### config.mk
export PLATFORM = ihp-sg13g2
export DESIGN_NAME = adc_sample_packer_flat
export DESIGN_NICKNAME = d
export VERILOG_FILES = /design/src/rtl/adc_sample_packer_if.sv /design/src/rtl/adc_sample_packer.sv /design/src/flat_wrapper.sv
export SDC_FILE = /design/constraint.sdc
export NUM_CORES = 1
export LEC_CHECK = 0
export BUFFER_PORTS_ARGS = -buffer_cell sg13g2_buf_2
export CORE_UTILIZATION = 50
export CTS_CLUSTER_SIZE = 7
export DETAILED_ROUTE_END_ITERATION = 16
export PLACE_DENSITY = 0.83
export SLEW_MARGIN = 30
export SYNTH_ARGS = -nofsm -noshare
export SYNTH_HDL_FRONTEND = slang
export SYNTH_SLANG_ARGS = --single-unit
### constraint.sdc
create_clock -name clock -period 1.8 [get_ports clock]
set_clock_uncertainty 0.2 [all_clocks]
set_input_delay 0.36 -clock clock [delete_from_list [all_inputs] [get_ports clock]]
set_output_delay 0.36 -clock clock [all_outputs]
set_load 0.01 [all_outputs]
### src/rtl/adc_sample_packer_if.sv
// Sample-in / packed-word-out bundle between the ADC capture stage and the packer.
// The master side drives samples and controls; the slave side returns packed words.
interface adc_sample_packer_if #(
  parameter int WORD_COUNT_WIDTH = 16
);
  logic [9:0]                  inData;
  logic                        inValid;
  logic                        flush;
  logic                        restart;
  logic [15:0]                 outData;
  logic                        outValid;
  logic                        outSync;
  logic                        outPartial;
  logic [WORD_COUNT_WIDTH-1:0] wordCount;

  modport master (
    output inData, inValid, flush, restart,
    input  outData, outValid, outSync, outPartial, wordCount
  );

  modport slave (
    input  inData, inValid, flush, restart,
    output outData, outValid, outSync, outPartial, wordCount
  );
endinterface

### src/rtl/adc_sample_packer.sv
// Packs a continuous LSB-first stream of 10-bit ADC samples into dense 16-bit words
// (8 samples -> 5 words), with flush of residual bits, restart and group-sync marking.
module adc_sample_packer #(
  parameter int WORD_COUNT_WIDTH = 16
) (
  input  logic                clock,
  input  logic                nReset,
  adc_sample_packer_if.slave  bus
);

  logic [25:0]                 acc_q, acc_d;
  logic [3:0]                  bit_cnt_q, bit_cnt_d;
  logic [2:0]                  word_idx_q, word_idx_d;
  logic                        flush_pend_q, flush_pend_d;
  logic [15:0]                 out_data_q, out_data_d;
  logic                        out_valid_q, out_valid_d;
  logic                        out_sync_q, out_sync_d;
  logic                        out_partial_q, out_partial_d;
  logic [WORD_COUNT_WIDTH-1:0] word_cnt_q, word_cnt_d;

  logic [25:0] acc_ins;
  logic        full_word;
  logic        flush_now;

  // With at most 15 residual bits, the new sample lands in bits [24:0].
  assign acc_ins   = acc_q | ({16'd0, bus.inData} << bit_cnt_q);
  assign full_word = (bit_cnt_q >= 4'd6);
  assign flush_now = bus.flush | flush_pend_q;

  always_comb begin
    acc_d         = acc_q;
    bit_cnt_d     = bit_cnt_q;
    word_idx_d    = word_idx_q;
    flush_pend_d  = flush_pend_q;
    out_data_d    = out_data_q;
    out_valid_d   = 1'b0;
    out_sync_d    = 1'b0;
    out_partial_d = 1'b0;
    word_cnt_d    = word_cnt_q;

    if (bus.restart) begin
      acc_d        = '0;
      bit_cnt_d    = '0;
      word_idx_d   = '0;
      flush_pend_d = 1'b0;
      word_cnt_d   = '0;
    end else if (bus.inValid) begin
      // A flush arriving with a sample is deferred to the next idle cycle.
      if (bus.flush) begin
        flush_pend_d = 1'b1;
      end
      if (full_word) begin
        out_data_d  = acc_ins[15:0];
        out_valid_d = 1'b1;
        out_sync_d  = (word_idx_q == 3'd0);
        word_idx_d  = (word_idx_q == 3'd4) ? 3'd0 : word_idx_q + 3'd1;
        acc_d       = {16'd0, acc_ins[25:16]};
        bit_cnt_d   = bit_cnt_q - 4'd6;
        word_cnt_d  = word_cnt_q + WORD_COUNT_WIDTH'(1);
      end else begin
        acc_d     = acc_ins;
        bit_cnt_d = bit_cnt_q + 4'd10;
      end
    end else if (flush_now) begin
      flush_pend_d = 1'b0;
      word_idx_d   = '0;
      if (bit_cnt_q != 4'd0) begin
        out_data_d    = acc_q[15:0];
        out_valid_d   = 1'b1;
        out_partial_d = 1'b1;
        out_sync_d    = (word_idx_q == 3'd0);
        acc_d         = '0;
        bit_cnt_d     = '0;
        word_cnt_d    = word_cnt_q + WORD_COUNT_WIDTH'(1);
      end
    end
  end

  always_ff @(posedge clock or negedge nReset) begin
    if (!nReset) begin
      acc_q         <= '0;
      bit_cnt_q     <= '0;
      word_idx_q    <= '0;
      flush_pend_q  <= 1'b0;
      out_data_q    <= '0;
      out_valid_q   <= 1'b0;
      out_sync_q    <= 1'b0;
      out_partial_q <= 1'b0;
      word_cnt_q    <= '0;
    end else begin
      acc_q         <= acc_d;
      bit_cnt_q     <= bit_cnt_d;
      word_idx_q    <= word_idx_d;
      flush_pend_q  <= flush_pend_d;
      out_data_q    <= out_data_d;
      out_valid_q   <= out_valid_d;
      out_sync_q    <= out_sync_d;
      out_partial_q <= out_partial_d;
      word_cnt_q    <= word_cnt_d;
    end
  end

  assign bus.outData    = out_data_q;
  assign bus.outValid   = out_valid_q;
  assign bus.outSync    = out_sync_q;
  assign bus.outPartial = out_partial_q;
  assign bus.wordCount  = word_cnt_q;

endmodule

### src/flat_wrapper.sv
// flat-port wrapper written by rule: the top's interface ports become plain ports
module adc_sample_packer_flat 
#(
  parameter int WORD_COUNT_WIDTH = 16
)
  (clock, nReset, bus_inData, bus_inValid, bus_flush, bus_restart, bus_outData, bus_outValid, bus_outSync, bus_outPartial, bus_wordCount);
  adc_sample_packer_if #(.WORD_COUNT_WIDTH(WORD_COUNT_WIDTH)) bus_i ();
  input  logic clock;
  input  logic nReset;
  input wire logic [$bits(bus_i.inData)-1:0] bus_inData;
  input wire logic [$bits(bus_i.inValid)-1:0] bus_inValid;
  input wire logic [$bits(bus_i.flush)-1:0] bus_flush;
  input wire logic [$bits(bus_i.restart)-1:0] bus_restart;
  output wire logic [$bits(bus_i.outData)-1:0] bus_outData;
  output wire logic [$bits(bus_i.outValid)-1:0] bus_outValid;
  output wire logic [$bits(bus_i.outSync)-1:0] bus_outSync;
  output wire logic [$bits(bus_i.outPartial)-1:0] bus_outPartial;
  output wire logic [$bits(bus_i.wordCount)-1:0] bus_wordCount;
  assign bus_i.inData = bus_inData;
  assign bus_i.inValid = bus_inValid;
  assign bus_i.flush = bus_flush;
  assign bus_i.restart = bus_restart;
  assign bus_outData = bus_i.outData;
  assign bus_outValid = bus_i.outValid;
  assign bus_outSync = bus_i.outSync;
  assign bus_outPartial = bus_i.outPartial;
  assign bus_wordCount = bus_i.wordCount;
  adc_sample_packer #(.WORD_COUNT_WIDTH(WORD_COUNT_WIDTH)) u_core (.clock(clock), .nReset(nReset), .bus(bus_i));
endmodule
==> results of run 1 <==
## synthesized netlist by cell type
master    number  area (µm²)
nand3_1       12         109
nor3_1         2        18.1
nor4_1         2        21.8
a21oi_2        1        14.5
xor2_1         4        58.1
nand3b_1       4        50.8
and3_1         2        25.4
mux4_1         3         114
buf_1         12        87.1
a21o_1         9         114
nand2_1       36         261
or2_1          1        9.07
nand2b_1       5        45.4
a221oi_1       2        29.0
buf_2         10        90.7
nor2b_1       26         236
inv_1         15        81.6
nor2_1        28         203
nor3_2         1        16.3
a21oi_1       41         372
dfrbpq_1      67        3280
a22oi_1       10         108
o21ai_1       43         390
nand4_1        8        87.1
mux2_1        16         290
and2_1         9        81.6
or3_1          8         102
xnor2_1        1        14.5
## cells by family after synthesis
kind of cell    count (synthesis)  share of synthesized area (%)
simple gates                  144                           20.1
compound gates                106                           16.3
flops                          67                           52.0
buf+inv                        37                           4.11
mux                            19                           6.41
xor+xnor                        5                           1.15
## path summary, 6_finish.rpt
kind	start	end	slack, ns	depth (start not counted)
worst max-delay path	bus_restart	u_core.acc_q[5]	0.22	9
worst min-delay path	u_core.acc_q[23]	u_core.acc_q[23]	0.08	1
worst max register to register	u_core.bit_cnt_q[1]	u_core.bus.outData[9]	0.24	8
worst min register to register	u_core.acc_q[23]	u_core.acc_q[23]	0.08	1
max in group asynchronous	nReset	u_core.acc_q[21]	0.89	3
min in group asynchronous	nReset	u_core.bus.outData[0]	0.14	2
## power by group through the flow
stage	Combinational [mW]	Clock (mW)	Sequential, mW
global placement	0.433	0	2.28
CTS	0.447	1.14	2.26
floorplan	0.235	0	2.29
global route	0.498	1.22	2.27
finish	0.446	1.12	2.26
detailed placement	0.443	0	2.28
## layer usage
layer	global-route usage [%]	wire length, µm	up-vias	share of wire (%)
Metal5	0	18	-	0.15
Metal1	-	-	1572	-
Metal3	11.8	5220	86	44
Metal4	0.362	441	2	3.7
Metal2	20.1	6170	1392	52
## worst max-delay path, delay by kind of cell
family / cells / cell delay [ns]
AO/OA/AOI/OAI: 3 / 0.21
buffers and inverters: 4 / 0.82
AND/OR/NAND/NOR: 2 / 0.21
## metrics by stage
stage                     worst slack (ns)  instance area (µm²)  hold WS (ns)  cells
after floorplan                      0.314                 6310        0.0565    378
after global routing                 0.108                 7410        0.0826    483
after CTS                            0.236                 7410        0.0789    483
final                                0.217                 7410        0.0764    483
after global placement               0.183                 6930        0.0688    452
after detailed placement             0.138                 6930        0.0696    452
## layout make-up
type,instances,share of cell area (%)
clock buffers,17,5.29
inverters,15,1.10
clock inverters,13,0.954
repair buffers,97,11.0
multi-input cells,274,37.4
flip-flops and latches,67,44.3
## registers in the layout (all words and copies together) (netlist names)
register / count
u_core.bus.outPartial: 1
u_core.bus.outValid: 1
u_core.word_idx_q: 3
u_core.bus.outData: 16
u_core.acc_q: 25
u_core.bit_cnt_q: 3
u_core.flush_pend_q: 1
u_core.bus.outSync: 1
u_core.bus.wordCount: 16
## placed cells by master (no fill, tap or decap), types with 10 or more instances in the layout
master	instances
buf_8	16
buf_1	43
nand3_1	12
nor2b_1	26
nand2_1	36
mux2_1	16
a21oi_1	41
buf_2	52
nor2_1	28
inv_1	28
dfrbpq_1	67
o21ai_1	43
a22oi_1	10
## what timing repair did
action,in CTS,in global routing
hold buffers,1,0
setup endpoints to repair,0,0
endpoints found under the hold margin,1,0
==> summary.txt, run 1 <==
final core area utilization -> 60.5%
maxcap violations -> 0
Critical Path RT -> 1.81 ns
Synth Instances -> 378
antenna violations before repair -> 0
clock sinks -> 67
max-slew violation count -> 0
failing checks -> max-fanout violations
Slowest-stage cell, CP -> dlygate4sd3_1
wire length per cell -> 24.5 µm
post_cts resized -> 0
H-tree Lvls -> 4
GPL Wtd Cong -> 0.510
Cell Pwr Density -> 516 nW/µm²
Netlist cell types -> 28
Net Sw Frac -> 19.3%
Tapcells -> 0
Layout Area Growth over Synthesis -> 17.4%
area of the multi-input gates -> 2770 µm²
die height -> 147 µm
syn_nets -> 393
#FFs+latches synth -> 67
Longest Clk Path Bufs -> 2
# nets final -> 487
register area share after synthesis -> 52.0%
Fill cells -> 659
Remaining Overflow, GRT -> 0
Register Area -> 3280 µm²
router iterations before antenna repair -> 4
n_diodes -> 0
Pleak -> 342 nW
PortBufs -> 49
initial core utilization -> 51.5%
final WL -> 11800 µm
CP Capture Type -> flop
post-synthesis area per instance -> 16.7 µm²
Hold Vio Cnt, Final -> 0
RSZ-0062 raised after global routing -> false
DR DRC count -> 0
total CTS buffers -> 17
first-pass GRT wire length -> 19300 µm
worst setup path class -> in2reg
Syn Std Cell Area -> 6310 µm²
Internal -> 3.09 mW
CTS tree -> built
GRT Total Usage -> 7.81%
die area -> 21700 µm²
number of synthesis warnings -> 1
Sw Pwr -> 0.737 mW
Worst VDD drop -> 5.72 mV
Core ar. -> 12300 µm²
Arrival @ worst endpoint -> 1.60 ns
# setup viols final -> 0
Critical Path Max Stage Delay -> 0.36 ns
Comb pwr share -> 11.6%
actual slew at the worst max-slew pin -> 0.305 ns
Worst-path clk slew -> 0.03 ns
worst relative slew slack -> 87.9%
fraction of layout cells with a size suffix above 1 -> 14.9%
crit-path most repeated cell -> buf_1
total number of vias -> 3052
FP Rows -> 29
I/O pin cnt -> 50
Skew-Pair Late Insertion Delay -> 0.33 ns
CTS root buffer -> buf_4
Max Clk Rate -> 0.632 GHz
power share of the sequential group -> 59.1%
initial detailed-routing violation count -> 193
detailed-route vias per instance -> 6.32
ANT nets after route -> 0
post-detail-place hpwl -> 9150 µm
setup TNS -> 0 ns
Total Power -> 3.83 mW
clock group share of total power -> 29.2%
status -> finished with violations
largest net degree at the start of global routing -> 17
Tcrit/Tclk final -> 88.0%
Post-CTS Repair Setup Buffers -> 0
CP Launch Type -> input port
max-fanout violation count -> 1
cell-by-cell listing of the critical path -> dlygate4sd3_1 > buf_2 > nor2b_1 > buf_1 > nand2_1 > o21ai_1 > buf_1 > a22oi_1 > a21oi_1
fin crit period -> 1.58 ns
vias in the first global route -> 3084
die width -> 147 µm
crit path max fanout -> 8
hold crit path type -> reg2reg
Power figures use the tool's default switching activity.
==> inputs of run 2 (changes only) <==
Settings changed: CTS_BUF_LIST set to sg13g2_buf_16.
==> run 2 against run 1 <==
Net effect:
- the run still ends with max-fanout violations unresolved
- die area is the same
- fmax grew 0.72%
- sequential power is essentially flat
- count of clock-buffer cells in the layout is the same
- flip-flop and latch count is the same
- first-iteration DRC count grew 6.2%
- non-clock buffer count shrank 1
- global-route usage grew 0.11 points
- highest routed layer unchanged
==> summary.txt, run 2 (synthesis results as in run 1) <==
status -> finished with violations
failing checks -> max-fanout violations
total number of vias -> 3059 (+0.23%)
CTS root buffer -> buf_16
Slowest-stage cell, CP -> mux4_1
H-tree Lvls -> 4 (unchanged)
setup TNS -> 0 ns (unchanged)
CTS tree -> built
Critical Path Max Stage Delay -> 0.30 ns (-0.06 ns)
max-fanout violation count -> 1 (unchanged)
detailed-route vias per instance -> 6.35 (+0.44%)
# hold bufs at CTS -> 0 (-1)
router iterations before antenna repair -> 4 (unchanged)
CP Launch Type -> flop
fin crit period -> 1.57 ns (-0.0112 ns)
fraction of layout cells with a size suffix above 1 -> 14.9% (+0.031 points)
max-slew violation count -> 0 (unchanged)
Cell Pwr Density -> 596 nW/µm² (+16%)
# nets final -> 486 (-0.21%)
Total Power -> 4.64 mW (+21%)
worst relative slew slack -> 88.6% (+0.73 points)
commonest non-fill, non-tap cell in the layout -> dfrbpq_1
Max Clk Rate -> 0.636 GHz (+0.72%)
Reg with most FFs -> u_core.acc_q
FP Rows -> 29 (unchanged)
Layout Area Growth over Synthesis -> 23.2%
wire length per cell -> 25.1 µm (+2.2%)
clock sinks -> 67 (unchanged)
Placed Area -> 6930 µm² (unchanged)
worst setup path class -> reg2reg
Tcrit/Tclk final -> 87.3% (-0.62 points)
Register Area -> 3280 µm² (unchanged)
Final Hold Slack -> 0.0747 ns (-0.00177 ns)
wire length on Metal2 -> 6180 µm (+0.18%)
Core ar. -> 12300 µm² (unchanged)
most frequent cells in the layout -> dfrbpq_1, buf_2, o21ai_1, buf_1, a21oi_1
CP Capture Type -> flop
n_diodes -> 0 (unchanged)
die height -> 147 µm (unchanged)
WP buf/inv -> 2 (-2)
Post-CTS Repair Setup Buffers -> 0 (unchanged)
Arrival @ worst endpoint -> 1.46 ns (-0.14 ns)
die width -> 147 µm (unchanged)
PortBufs -> 49 (unchanged)
Critical Path RT -> 1.69 ns (-0.12 ns)
initial core utilization -> 51.5% (unchanged)
hold crit path type -> reg2reg
max reg flops -> 25 (unchanged)
maxcap violations -> 0 (unchanged)
WL Metal3 -> 5200 µm (-0.42%)
initial detailed-routing violation count -> 205 (+6.2%)
cell-by-cell listing of the critical path -> buf_2 > buf_2 > mux4_1 > nand2_1 > o21ai_1 > a21oi_1 > a21oi_1
Fill cells -> 623 (-5.5%)
I/O pin cnt -> 50 (unchanged)
Tapcells -> 0 (unchanged)
first-pass GRT wire length -> 19400 µm (+0.89%)
Worst VDD drop -> 13.0 mV (+130%)
GRT Total Usage -> 7.92% (+0.11 points)
ANT nets after route -> 0 (unchanged)
GPL Wtd Cong -> 0.510 (unchanged)
final WL -> 12100 µm (+2.0%)
Pleak -> 332 nW (-2.9%)
highest metal used -> Metal5
# setup viols final -> 0 (unchanged)
vias in the first global route -> 3068 (-0.52%)
RSZ-0062 raised after global routing -> false
Hold Vio Cnt, Final -> 0 (unchanged)
antenna violations before repair -> 0 (unchanged)
area of the multi-input gates -> 2770 µm² (unchanged)
fin area -> 7780 µm² (+4.9%)
largest net degree at the start of global routing -> 17 (unchanged)
crit path max fanout -> 8 (unchanged)
post_cts resized -> 0 (unchanged)
post-detail-place hpwl -> 9150 µm (unchanged)
Skew-Pair Late Insertion Delay -> 0.21 ns (-0.12 ns)
DR DRC count -> 0 (unchanged)
die area -> 21700 µm² (unchanged)
total CTS buffers -> 17 (unchanged)
Remaining Overflow, GRT -> 0 (unchanged)
top cell family by delay on the critical path -> buffers and inverters
Worst-path clk slew -> 0.02 ns (about the same)
DR WL Metal4 -> 703 µm (+59%)
Longest Clk Path Bufs -> 2 (unchanged)
actual slew at the worst max-slew pin -> 0.286 ns (-0.0184 ns)
[run 2: routing by layer]
metal,up-vias,GRT usage (%)
Metal1,1570,-
Metal2,1375,20.6
Metal3,112,11.7
Metal4,2,0.447
Metal5,-,0
[run 2: final timing paths]
path                                           to  cells past startpoint  slack (ns)                start
min in group asynchronous    u_core.word_idx_q[0]                      2        0.26               nReset
setup reg to reg           u_core.bus.outData[15]                      7        0.23  u_core.bit_cnt_q[1]
setup / recovery           u_core.bus.outData[15]                      7        0.23  u_core.bit_cnt_q[1]
hold reg to reg                  u_core.acc_q[23]                      1        0.07     u_core.acc_q[23]
max in group asynchronous        u_core.acc_q[18]                      3        0.77               nReset
hold / removal                   u_core.acc_q[23]                      1        0.07     u_core.acc_q[23]
[run 2: final cells by class]
class	count	area share, %
sequential	67	42.2
multi-input combinational	274	35.7
timing repair buffer	96	10.3
clock buffer	17	9.92
inverter	15	1.05
clock inverter	13	0.910
[run 2: worst register-to-register path: stages, from the launching register on]
cell	delay, ns
dfrbpq_1	0.24
buf_2	0.17
buf_2	0.16
mux4_1	0.30
nand2_1	0.06
o21ai_1	0.07
a21oi_1	0.16
a21oi_1	0.09
[run 2: report_power, final]
group          switching [mW]  internal (mW)  total, mW
clock network           0.538           1.38       1.92
logic                   0.258          0.189      0.448
registers              0.0565           2.21       2.27
[run 2: through the flow]
step,cells,setup WS [ns],util (%)
after floorplan,378,0.314,-
after global placement,452,0.183,56.6
after detailed placement,452,0.138,56.6
after CTS,482,0.262,63.4
after global routing,482,0.106,63.4
final,482,0.228,63.4
==> inputs of run 3 (changes only) <==
Settings changed: CORE_UTILIZATION 50 to 45, PLACE_DENSITY 0.83 to 0.66, TNS_END_PERCENT set to 30.
==> run 3 against run 2 <==
Net effect:
- the run still ends with max-fanout violations unresolved
- fmax down 1.6%
- flip-flop and latch count is the same
- worst hold slack got worse by 0.00056 ns
- die area increased by 8.4%
- final area rose by 0.14%
- via count fell by 0.26%
- largest power group unchanged
- total power rose by 0.11%
- non-clock buffer count rose by 2
==> summary.txt, run 3 (synthesis results as in run 1) <==
die width -> 153 µm (+4.1%)
# hold bufs at CTS -> 0 (unchanged)
power share of the sequential group -> 48.8% (about the same)
Register Area -> 3280 µm² (unchanged)
crit path max fanout -> 8 (unchanged)
Hold Vio Cnt, Final -> 0 (unchanged)
area of the multi-input gates -> 2770 µm² (unchanged)
commonest non-fill, non-tap cell in the layout -> dfrbpq_1
max reg flops -> 25 (unchanged)
Longest Clk Path Bufs -> 2 (unchanged)
max-fanout violation count -> 1 (unchanged)
post-detail-place hpwl -> 9470 µm (+3.4%)
Core ar. -> 13400 µm² (+9.2%)
dpl ws -> 0.177 ns (+0.0392 ns)
Arrival @ worst endpoint -> 1.49 ns (+0.03 ns)
Final Hold Slack -> 0.0741 ns (-0.000555 ns)
max-slew violation count -> 0 (unchanged)
Remaining Overflow, GRT -> 0 (unchanged)
most frequent cells in the layout -> dfrbpq_1, buf_2, buf_1, o21ai_1, a21oi_1
ANT nets after route -> 0 (unchanged)
Worst-path clk slew -> 0.02 ns (about the same)
Reg with most FFs -> u_core.acc_q
CTS root buffer -> buf_16
fraction of layout cells with a size suffix above 1 -> 15.1% (+0.14 points)
worst setup path class -> reg2reg
clock sinks -> 67 (unchanged)
CP Capture Type -> flop
Comb pwr share -> 9.7% (about the same)
Critical Path RT -> 1.70 ns (about the same)
antenna violations before repair -> 0 (unchanged)
CP Launch Type -> flop
maxcap violations -> 0 (unchanged)
final core area utilization -> 58.2% (-5.3 points)
Internal -> 3.78 mW (about the same)
Max Clk Rate -> 0.626 GHz (-1.6%)
Post-CTS Repair Setup Buffers -> 0 (unchanged)
status -> finished with violations
initial detailed-routing violation count -> 172 (-16%)
FP Rows -> 30 (+3.4%)
initial core utilization -> 47.2% (-4.3 points)
post_cts resized -> 0 (unchanged)
GPL Wtd Cong -> 0.513 (+0.49%)
vias in the first global route -> 3079 (+0.36%)
largest net degree at the start of global routing -> 17 (unchanged)
detailed-route vias per instance -> 6.30 (-0.67%)
CTS tree -> built
GRT Total Usage -> 7.45% (-0.47 points)
failing checks -> max-fanout violations
H-tree Lvls -> 4 (unchanged)
fin crit period -> 1.60 ns (+0.0260 ns)
die area -> 23500 µm² (+8.4%)
Total Power -> 4.64 mW (+0.11%)
total CTS buffers -> 17 (unchanged)
die height -> 153 µm (+4.1%)
first-pass GRT wire length -> 20000 µm (+2.9%)
Skew-Pair Late Insertion Delay -> 0.21 ns (about the same)
setup TNS -> 0 ns (unchanged)
# setup viols final -> 0 (unchanged)
Layout Area Growth over Synthesis -> 23.3%
Sw Pwr -> 0.858 mW (+0.55%)
Cell Pwr Density -> 596 nW/µm² (about the same)
total number of vias -> 3051 (-0.26%)
Tapcells -> 0 (unchanged)
clock group share of total power -> 41.5% (about the same)
Final Worst Setup Slack -> 0.202 ns (-0.0260 ns)
Fill cells -> 728 (+17%)
actual slew at the worst max-slew pin -> 0.312 ns (+0.0262 ns)
PortBufs -> 49 (unchanged)
final WL -> 12500 µm (+3.1%)
Worst VDD drop -> 10.2 mV (-22%)
Tcrit/Tclk final -> 88.8% (+1.4 points)
Net Sw Frac -> 18.5% (+0.082 points)
n_diodes -> 0 (unchanged)
hold crit path type -> reg2reg
# nets final -> 488 (+0.41%)
R2R setup slack -> 0.20 ns (-0.03 ns)
router iterations before antenna repair -> 4 (unchanged)
wire length per cell -> 25.7 µm (+2.7%)
DR DRC count -> 0 (unchanged)
worst relative slew slack -> 87.5% (-1.0 points)
I/O pin cnt -> 50 (unchanged)
Pleak -> 398 nW (+20%)
RSZ-0062 raised after global routing -> false
==> run 3: critical path, stage by stage (launching register included) <==
cell and delay [ns]:
dfrbpq_1 0.25, buf_2 0.18, buf_1 0.18, mux4_1 0.22
nand2b_1 0.15, o21ai_1 0.08, a21oi_1 0.11, a21o_1 0.12
==> run 3: final timing paths <==
check | start | endpoint | depth (start not counted)
worst min-delay path | u_core.acc_q[14] | u_core.acc_q[14] | 1
min in group asynchronous | nReset | u_core.acc_q[15] | 2
max in group asynchronous | nReset | u_core.bus.outData[4] | 3
worst max register to register | u_core.bit_cnt_q[2] | u_core.acc_q[7] | 7
worst min register to register | u_core.acc_q[14] | u_core.acc_q[14] | 1
worst max-delay path | u_core.bit_cnt_q[2] | u_core.acc_q[7] | 7
==> run 3: per-layer routing <==
layer | wire length (µm) | vias up | part of all wire (%) | GRT usage (%)
Metal5 | 0 | - | 0 | 0
Metal4 | 535 | 0 | 4.3 | 0.329
Metal3 | 5400 | 85 | 43 | 11.5
Metal2 | 6530 | 1390 | 52 | 18.9
Metal1 | - | 1576 | - | -
==> run 3: area by class of cell <==
cell class | instances | area share [%]
sequential | 67 | 42.1
multi-input combinational | 274 | 35.6
timing repair buffer | 98 | 10.4
clock buffer | 17 | 9.90
inverter | 15 | 1.05
clock inverter | 13 | 0.909
==> run 3: through the flow <==
stage / std cells / cell area [µm²]
global placement: 454 / 6950
finish: 484 / 7790
CTS: 484 / 7790
detailed placement: 454 / 6950
floorplan: 378 / 6310
global route: 484 / 7790
==> run 3: power by group through the flow <==
stage	sequential [mW]	clock (mW)	combinational [mW]
after floorplan	2.29	0	0.235
after global placement	2.28	0	0.444
after detailed placement	2.28	0	0.450
after CTS	2.27	1.94	0.454
after global routing	2.28	2.01	0.503
final	2.27	1.92	0.451
